[config.mk]
export PLATFORM = ihp-sg13g2
export DESIGN_NAME = branch_target_buffer
export DESIGN_NICKNAME = d
export VERILOG_FILES = /design/src/rtl/branch_target_buffer_pkg.sv /design/src/rtl/btb_entry_ram.sv /design/src/rtl/branch_target_buffer.sv
export SDC_FILE = /design/constraint.sdc
export NUM_CORES = 2
export LEC_CHECK = 0
export ABC_CLOCK_PERIOD_IN_PS = 5500
export CAP_MARGIN = 15
export CELL_PAD_IN_SITES_DETAIL_PLACEMENT = 0
export CELL_PAD_IN_SITES_GLOBAL_PLACEMENT = 1
export CORE_ASPECT_RATIO = 0.5
export CORE_MARGIN = 20
export CORE_UTILIZATION = 40
export CTS_CLUSTER_DIAMETER = 200
export DETAILED_ROUTE_END_ITERATION = 8
export DONT_BUFFER_PORTS = 1
export PLACE_DENSITY = 0.66
export SYNTH_ARGS = -nofsm -noshare
export SYNTH_HDL_FRONTEND = slang
export SYNTH_SLANG_ARGS = --single-unit
[constraint.sdc]
create_clock -name clk_i -period 5.5 [get_ports clk_i]
set_input_delay 0.275 -clock clk_i [delete_from_list [all_inputs] [get_ports clk_i]]
set_output_delay 0.275 -clock clk_i [all_outputs]
set_load 0.01 [all_outputs]
[src/rtl/branch_target_buffer_pkg.sv]
// Shared definitions for the branch target buffer: default sizes, direction
// counter encodings and the saturating counter update.
package branch_target_buffer_pkg;

  localparam int unsigned BTB_ENTRY_NUM = 64;
  localparam int unsigned BTB_XLEN      = 32;
  localparam int unsigned CNT_W         = 2;

  typedef enum logic [CNT_W-1:0] {
    CNT_SNT = 2'd0,
    CNT_WNT = 2'd1,
    CNT_WT  = 2'd2,
    CNT_ST  = 2'd3
  } cnt_e;

  // Newly allocated entries start weakly taken.
  localparam logic [CNT_W-1:0] CNT_ALLOC = CNT_WT;

  // Saturating 2-bit direction counter update.
  function automatic logic [CNT_W-1:0] cnt_next(input logic [CNT_W-1:0] cnt,
                                                 input logic             taken);
    logic [CNT_W-1:0] nxt;
    nxt = cnt;
    if (taken) begin
      if (cnt != CNT_ST) nxt = cnt + CNT_W'(1);
    end else begin
      if (cnt != CNT_SNT) nxt = cnt - CNT_W'(1);
    end
    return nxt;
  endfunction

endpackage

[src/rtl/btb_entry_ram.sv]
// Tag/target/counter storage: asynchronous lookup read port plus a synchronous
// write port whose addressed entry is also readable for read-modify-write.
module btb_entry_ram
  import branch_target_buffer_pkg::*;
#(
  parameter int unsigned DEPTH = BTB_ENTRY_NUM,
  parameter int unsigned TAG_W = 24,
  parameter int unsigned XLEN  = BTB_XLEN
) (
  input  logic                     clk_i,
  input  logic [$clog2(DEPTH)-1:0] lk_addr_i,
  output logic [TAG_W-1:0]         lk_tag_c,
  output logic [XLEN-1:0]          lk_target_c,
  output logic [CNT_W-1:0]         lk_cnt_c,
  input  logic [$clog2(DEPTH)-1:0] tr_addr_i,
  output logic [TAG_W-1:0]         tr_tag_c,
  output logic [XLEN-1:0]          tr_target_c,
  output logic [CNT_W-1:0]         tr_cnt_c,
  input  logic                     tr_we_i,
  input  logic [TAG_W-1:0]         tr_tag_i,
  input  logic [XLEN-1:0]          tr_target_i,
  input  logic [CNT_W-1:0]         tr_cnt_i
);

  logic [TAG_W-1:0] tag_mem    [DEPTH];
  logic [XLEN-1:0]  target_mem [DEPTH];
  logic [CNT_W-1:0] cnt_mem    [DEPTH];

  always_ff @(posedge clk_i) begin
    if (tr_we_i) begin
      tag_mem[tr_addr_i]    <= tr_tag_i;
      target_mem[tr_addr_i] <= tr_target_i;
      cnt_mem[tr_addr_i]    <= tr_cnt_i;
    end
  end

  assign lk_tag_c    = tag_mem[lk_addr_i];
  assign lk_target_c = target_mem[lk_addr_i];
  assign lk_cnt_c    = cnt_mem[lk_addr_i];

  assign tr_tag_c    = tag_mem[tr_addr_i];
  assign tr_target_c = target_mem[tr_addr_i];
  assign tr_cnt_c    = cnt_mem[tr_addr_i];

endmodule

[src/rtl/branch_target_buffer.sv]
// Direct-mapped BTB with 2-bit direction counters: Fetch lookup presented in
// Decode, prediction carried to Execute for misprediction check and training.
module branch_target_buffer
  import branch_target_buffer_pkg::*;
#(
  parameter int unsigned ENTRY_NUM = BTB_ENTRY_NUM,
  parameter int unsigned XLEN      = BTB_XLEN
) (
  input  logic            clk_i,
  input  logic            rst_i,
  input  logic            stall_i,
  input  logic            flush_dec_i,
  input  logic            flush_exe_i,
  input  logic [XLEN-1:0] pc_i,
  input  logic            pc_valid_i,
  input  logic            exe_is_branch_i,
  input  logic [XLEN-1:0] exe_pc_i,
  input  logic            exe_taken_i,
  input  logic [XLEN-1:0] exe_target_i,
  output logic            branch_hit_o,
  output logic            branch_decision_o,
  output logic [XLEN-1:0] branch_target_o,
  output logic            branch_misprediction_o
);

  localparam int unsigned IDX   = $clog2(ENTRY_NUM);
  localparam int unsigned TAG_W = XLEN - IDX - 2;

  logic [IDX-1:0]   lk_idx, tr_idx;
  logic [TAG_W-1:0] lk_tag, tr_tag;

  assign lk_idx = pc_i[IDX+1:2];
  assign lk_tag = pc_i[XLEN-1:IDX+2];
  assign tr_idx = exe_pc_i[IDX+1:2];
  assign tr_tag = exe_pc_i[XLEN-1:IDX+2];

  // Byte offset within the word never participates in indexing or tagging.
  logic unused_pc_lsb;
  assign unused_pc_lsb = ^{pc_i[1:0], exe_pc_i[1:0]};

  logic [TAG_W-1:0] ram_lk_tag, ram_tr_tag;
  logic [XLEN-1:0]  ram_lk_target, ram_tr_target;
  logic [CNT_W-1:0] ram_lk_cnt, ram_tr_cnt;

  logic             tr_we;
  logic [TAG_W-1:0] wr_tag;
  logic [XLEN-1:0]  wr_target;
  logic [CNT_W-1:0] wr_cnt;

  btb_entry_ram #(
    .DEPTH (ENTRY_NUM),
    .TAG_W (TAG_W),
    .XLEN  (XLEN)
  ) u_ram (
    .clk_i       (clk_i),
    .lk_addr_i   (lk_idx),
    .lk_tag_c    (ram_lk_tag),
    .lk_target_c (ram_lk_target),
    .lk_cnt_c    (ram_lk_cnt),
    .tr_addr_i   (tr_idx),
    .tr_tag_c    (ram_tr_tag),
    .tr_target_c (ram_tr_target),
    .tr_cnt_c    (ram_tr_cnt),
    .tr_we_i     (tr_we),
    .tr_tag_i    (wr_tag),
    .tr_target_i (wr_target),
    .tr_cnt_i    (wr_cnt)
  );

  logic [ENTRY_NUM-1:0] valid_q;
  logic                 lk_hit_c;
  logic                 tr_hit_c;

  assign lk_hit_c = pc_valid_i & valid_q[lk_idx] & (ram_lk_tag == lk_tag);
  assign tr_hit_c = valid_q[tr_idx] & (ram_tr_tag == tr_tag);

  // Training: update on tag hit, allocate only on a taken miss.
  always_comb begin
    tr_we     = 1'b0;
    wr_tag    = tr_tag;
    wr_target = ram_tr_target;
    wr_cnt    = ram_tr_cnt;
    if (exe_is_branch_i && !stall_i) begin
      if (tr_hit_c) begin
        tr_we  = 1'b1;
        wr_cnt = cnt_next(ram_tr_cnt, exe_taken_i);
        if (exe_taken_i) wr_target = exe_target_i;
      end else if (exe_taken_i) begin
        tr_we     = 1'b1;
        wr_target = exe_target_i;
        wr_cnt    = CNT_ALLOC;
      end
    end
  end

  always_ff @(posedge clk_i or posedge rst_i) begin
    if (rst_i) begin
      valid_q <= '0;
    end else if (tr_we) begin
      valid_q[tr_idx] <= 1'b1;
    end
  end

  logic            hit_d, dec_d, hit_e, dec_e;
  logic [XLEN-1:0] tgt_d, tgt_e;

  // Stage registers; a flush clears even while stalled.
  always_ff @(posedge clk_i or posedge rst_i) begin
    if (rst_i) begin
      hit_d <= 1'b0;
      dec_d <= 1'b0;
      tgt_d <= '0;
      hit_e <= 1'b0;
      dec_e <= 1'b0;
      tgt_e <= '0;
    end else begin
      if (flush_dec_i) begin
        hit_d <= 1'b0;
        dec_d <= 1'b0;
      end else if (!stall_i) begin
        hit_d <= lk_hit_c;
        dec_d <= lk_hit_c & ram_lk_cnt[1];
      end
      if (!stall_i) tgt_d <= ram_lk_target;

      if (flush_exe_i) begin
        hit_e <= 1'b0;
        dec_e <= 1'b0;
      end else if (!stall_i) begin
        hit_e <= hit_d;
        dec_e <= dec_d;
      end
      if (!stall_i) tgt_e <= tgt_d;
    end
  end

  assign branch_hit_o      = hit_d;
  assign branch_decision_o = dec_d;
  assign branch_target_o   = tgt_d;

  assign branch_misprediction_o = exe_is_branch_i & hit_e &
                                  ((dec_e != exe_taken_i) |
                                   (exe_taken_i & (tgt_e != exe_target_i)));

endmodule

* After elaboration in Yosys (flattened, before gate mapping)
Memory sizes are Yosys's and may differ from the RTL's. A register that Yosys moved wholly into a read port is not among the register bits. Cells that the tools add are included.
Word-level totals: flip-flop bits (word level) 100, bits in writable memories 3712, input bits 104, output and inout bits 35, logic and storage cells 65, memories 3
Memory list:
- u_ram.target_mem | words 64, width 32, rd ports 1, clocked after Yosys merged registers in 1, write ports 1, RTL line btb_entry_ram.sv:26 | logic [XLEN-1:0] target_mem [DEPTH];
- u_ram.tag_mem | words 64, width 24, rd ports 2, clocked after Yosys merged registers in 0, write ports 1, RTL line btb_entry_ram.sv:25 | logic [TAG_W-1:0] tag_mem [DEPTH];
- u_ram.cnt_mem | words 64, width 2, rd ports 2, clocked after Yosys merged registers in 0, write ports 1, RTL line btb_entry_ram.sv:27 | logic [CNT_W-1:0] cnt_mem [DEPTH];
Operators by class: add/sub/neg operators 2, magnitude comparators 3, equality and inequality tests 9, multiplexer cells 27, bitwise operators 9, reductions and logical operators 6
Operator list (number):
- two-way mux 32 bit | 2
- bitwise OR 64 bit | 1
- == test 24 bit | 2
- inequality test 32 bit | 1
- two-way mux 1 bit | 16
- < comparator 6 x 7 -> 1 bit (second input constant) | 2
- binary-select mux 1 bit (select 6 bit) | 2
- two-way mux 2 bit | 6
- bitwise AND 1 bit | 7
- demux 1 bit (select 6 bit) | 1
- greater-or-equal comparator 6 x 1 -> 1 bit (second input constant) | 1
- inequality test 2 x 1 -> 1 bit (second input constant) | 2
- inequality test 2 bit (second input constant) | 2
- AND reduction 3 bit | 1
- adder 2 x 1 -> 2 bit (second input constant) | 1
- logical AND 1 bit | 2
- zero test 1 bit | 2
- nonzero test 2 bit | 1
- subtractor 2 x 1 -> 2 bit (second input constant) | 1
- inequality test 1 bit | 1
- inequality test 1 bit (second input constant) | 1
- bitwise OR 1 bit | 1

* Logic depth before layout (Yosys ltp)
depth after elaboration 8, depth in mapped cells 22

* Cells and area by module
A second synthesis with hierarchy kept.
Unflattened totals: cell total of the unflattened synthesis 14790, area, all modules 386615.9 um^2
Modules (own cells, without submodules):
- btb_entry_ram | instances 1, cells each 14189, area an instance 373322.2 um^2
- branch_target_buffer | instances 1, cells each 601, area an instance 13293.7 um^2

* Worst setup path after synthesis
Ideal clock, no wire load.
path type input to register, from input exe_pc_i[2], to memory u_ram.tag_mem[49][10], arrival time 2501 ps, data required time 5378 ps, slack 2877 ps, stages 19, path buffers 7, cells stage by stage buf_8 buf_16 buf_8 mux2_1 mux4_1 a21o_1 a22oi_1 nand4_1 xor2_1 nor4_2 nand4_1 nor4_2 nor2_2 buf_8 buf_8 nor3_2 buf_8 buf_8 mux2_1
Between the ends: word-level cells in the longest chain between the ends 7, elaborated cells between the ends (all ways) 9, those cells by class eq/ne (1); mux (6); bitwise (1); memory (1)
RTL lines:
- start: declaration | RTL line branch_target_buffer.sv:17 | input logic [XLEN-1:0] exe_pc_i,
- memory (64 x 24 bit) or binary-select mux 1 bit (select 6 bit) (tied branches)
- == test 24 bit or two-way mux 1 bit (tied branches) | RTL line branch_target_buffer.sv:75 | assign tr_hit_c = valid_q[tr_idx] & (ram_tr_tag == tr_tag);
- bitwise AND 1 bit | RTL line branch_target_buffer.sv:75
- two-way mux 1 bit | RTL line branch_target_buffer.sv:84 | if (tr_hit_c) begin
- two-way mux 1 bit | RTL line branch_target_buffer.sv:83 | if (exe_is_branch_i && !stall_i) begin
- two-way mux 1 bit | RTL line btb_entry_ram.sv:30 | if (tr_we_i) begin
- two-way mux 1 bit (not written as such) | RTL line btb_entry_ram.sv:31 | tag_mem[tr_addr_i] <= tr_tag_i;
- end: declaration | RTL line btb_entry_ram.sv:25
Several ways; a longest one is shown, not always the timed one. The select of a mux whose other input is x is not followed.

* Final worst setup path
from input exe_pc_i[3], to memory u_ram.tag_mem[7][4]
The elaborated chain is that of the path after synthesis.

==> flow_summary.toml <==
[outcome]
status = "finished, violations left"
violations = "hold timing, fanout limit"

[detailed_routing]
antenna_left = 0
drt_iter0_drc = 7525
first_pass_iters = 8
drc = 0
via_count = 122984
wl_um = 990000
wl_per_cell_um = 54.7
via_per_inst = 6.80

[power_and_ir_drop]
powerDensity_mw_per_mm2 = 171
finalPower_uw = 71200
ir_drop_mv = 4.25
p_leak_uw = 31.4

[yosys]
synth_top_area_cell = "dfrbpq_1"
muxShareOfSynthArea = 0.351
synth_comb_area_leader = "multiplexers"
synth-xor-area-share = 0.00281
yosys_warnings = 1
netlist_area_mm2 = 0.351
yosys.area_share.simple = 0.0243
yosys-top-cells-area = "dfrbpq_1 (54%), mux2_1 (21%), mux4_1 (14%)"
ys_ff_latch = 3844
syn_inst = 12832
ys_types = 36
seq_area_frac_synth = 0.537
synth_compound_area_frac = 0.0311
synth.avg_cell_area_um2 = 27.3
yosys.area.top_type_share = 0.537

[clocking]
clock_sinks = 3844
clockBufferDepth = 4
root_buffer = "buf_16"
cts_made_buffers = 618
cts_tree = "built"
ctsHtreeMaxLevel = 7
clock_latency_ns = 0.56
cts.clk_slew.worst_paths_ns = 0.03

[timing]
drv_fanout = 11
setup-tns-final_ns = 0
timing.hold.ws_ns = -0.00297
fin_crit_sh = 0.814
finalMaxSlewViolations = 0
fin_skew_ns = 0.0262
final-hold-violation-count = 6
rsz0062_at_grt = "false"
post-route-min-period_ns = 4.48
max_freq_mhz = 223
setup_violations = 0
max_slew_margin = 0.469
tightest_slew_ns = 1.33

[run]
drv_cap = 0

[critical_path]
crit_family = "simple AND/OR/NAND/NOR gates"
path_buf_inv = 8
cp_slowest_cell = "nand2b_1"
critPathRequiredTime_ns = 5.92
cp_max_fo = 166
cpPeakStageDelay_ns = 0.71
cp-end-kind = "register"
critPathLaunchType = "input pin"
arrival_ns = 4.89
cp_cell_sequence = "buf_8 -> nand2b_1 -> nor2_1 -> buf_1 -> a221oi_1 -> o21ai_1 -> a221oi_1 -> and3_1 -> nor4_2 -> buf_8 -> nand4_1 -> nor4_2 -> buf_2 -> nor2_2 -> buf_4 -> buf_1 -> or2_1 -> buf_8 -> buf_1 -> mux2_1"
crit_type = "input pin to register"

[floorplanning]
ios = 139
die_width_um = 1360
fp-row-count = 174
die_y_um = 702
n_tap_cell = 0
initial_core_util = 0.403
core-area_mm2 = 0.871
dieArea_mm2 = 0.958

[layout]
fin_util = 0.478
nNetsFinal = 18136
drive_above_1_share = 0.0790
fillers = 46579
area_delta_synth_final_pct = 18.6

[global_routing]
busiest_layer = "Metal2"
grt_overflow = 0
grtUsagemetal4 = 0.00573
antenna_found_initial = 57
grt_pass1_wl_um = 1290000
grt_util_metal3 = 0.217
grt_pass1_vias = 127077
grt_start_max_net_pins = 363
track_usage = 0.123
use_metal2 = 0.272

[place]
io_buffer_count = 0
dp_hpwl_um = 675000
routabilityCongestion = 0.482

[worst_hold_path]
hold_path_class = "input pin to register"
## layout by cell type (no fill, tap or decap), types with 2 or more instances in the layout
master / n
mux2_1: 4074
dfrbpq_1: 3844
tiehi: 3712
buf_1: 1654
mux4_1: 1290
buf_16: 756
o21ai_1: 333
a22oi_1: 292
buf_2: 268
buf_8: 212
nand2_1: 194
a21oi_1: 184
a221oi_1: 160
nor2_1: 151
nand2b_1: 125
buf_4: 113
or2_1: 72
dlygate4sd3_1: 71
nand3_1: 64
inv_1: 57
a21o_1: 57
nor3_2: 57
and2_1: 56
nor2b_1: 49
xor2_1: 38
nand4_1: 35
xnor2_1: 30
antennanp: 26
nand3b_1: 25
and3_1: 18
nor3_1: 18
nor4_1: 16
and4_1: 12
nor2_2: 7
nor4_2: 7
or3_1: 5
inv_2: 2
and2_2: 2
## worst reg2reg max path, stage delays in order, from the launching register on
cell	delay, ns
dfrbpq_1	0.19
mux2_1	0.12
mux2_1	0.11
a221oi_1	0.35
o21ai_1	0.15
nor4_1	0.39
xnor2_1	0.14
buf_4	0.13
nor4_2	0.17
nand4_1	0.25
nor4_2	0.20
buf_2	0.15
nor2_2	0.06
buf_4	0.12
buf_1	0.12
or2_1	0.19
buf_8	0.16
buf_1	0.18
mux2_1	0.17
## Yosys cell counts (all sizes together)
master / instances
a21o: 57
a21oi: 184
a221oi: 160
a22oi: 292
and2: 58
and3: 19
and4: 12
buf: 1555
dfrbpq: 3844
inv: 58
mux2: 4074
mux4: 1290
nand2: 194
nand2b: 126
nand3: 64
nand3b: 25
nand4: 35
nor2: 158
nor2b: 50
nor3: 75
nor4: 23
o21ai: 333
or2: 72
or3: 5
tiehi: 1
xnor2: 30
xor2: 38
## per-stage QoR
| stage | hold slack (ns) | cell area (µm²) | worst slack (ns) | instances |
|---|---|---|---|---|
| finish | -0.00297 | 416000 | 1.02 | 18089 |
| global route | 0.107 | 416000 | 0.384 | 18078 |
| CTS | 0.00878 | 411000 | 0.913 | 17438 |
| detailed placement | 0.284 | 380000 | 0.190 | 16716 |
| global placement | 0.279 | 380000 | 0.343 | 16716 |
| floorplan | 0.270 | 378000 | 2.76 | 16543 |
## sequential cells by signal, indices dropped and copies added, names as in the netlist
register,cells
branch_target_o,32
valid_q,64
branch_decision_o,1
tgt_e,32
u_ram.target_mem,2048
hit_e,1
u_ram.tag_mem,1536
branch_hit_o,1
dec_e,1
u_ram.cnt_mem,128
## what timing repair did
| action | in CTS | in global routing |
|---|---|---|
| hold buffers | 71 | 0 |
| setup endpoints to repair | 0 | 500 |
| setup buffers | 0 | 4 |
| hold endpoints to repair | 3493 | 0 |
| gates resized for setup | 0 | 7 |
## final timing paths
| check | startpoint | to | slack (ns) | cells after the start |
|---|---|---|---|---|
| max in group asynchronous | rst_i | tgt_e[22]$_DFFE_PP0N_ | 3.70 | 6 |
| worst max register to register | u_ram.tag_mem[18][10]$_DFFE_PP_ | u_ram.tag_mem[7][4]$_DFFE_PP_ | 2.03 | 18 |
| min in group asynchronous | rst_i | branch_target_o[1]$_DFFE_PP0N_ | 0.59 | 2 |
| worst min-delay path | exe_pc_i[30] | u_ram.tag_mem[26][22]$_DFFE_PP_ | -0.003 | 1 |
| worst min register to register | valid_q[7]$_DFFE_PP0P_ | valid_q[7]$_DFFE_PP0P_ | 0.30 | 1 |
| worst max-delay path | exe_pc_i[3] | u_ram.tag_mem[7][4]$_DFFE_PP_ | 1.02 | 20 |
## report_power, final
part	internal [µW]	total, µW	switching [µW]
clock	17100	26400	9240
sequential	39700	40300	608
combinational	2310	4460	2140
total	59100	71200	12000
## kinds of logic after synthesis
| family | after synthesis |
|---|---|
| buf+inv | 1613 |
| other cells | 1 |
| compound gates | 1026 |
| simple gates | 916 |
| mux | 5364 |
| flops | 3844 |
| xor+xnor | 68 |
## layer usage
metal,routed length [µm],vias up
Metal1,-,59321
Metal2,477000,60496
Metal3,476000,3006
Metal4,33100,161
Metal5,3390,-
## final cells by class
class                           instances  area (µm²)  area share
Sequential cell                      3844      188000       0.453
Multi-Input combinational cell       7374      144000       0.345
Clock buffer                          650       29500      0.0709
Timing Repair Buffer                 2424       27100      0.0651
Tie cell                             3712       26900      0.0648
Inverter                               58         319    0.000768
Antenna cell                           26         142    0.000340
Clock inverter                          1        5.44   0.0000131
Power figures use the tool's default switching activity.
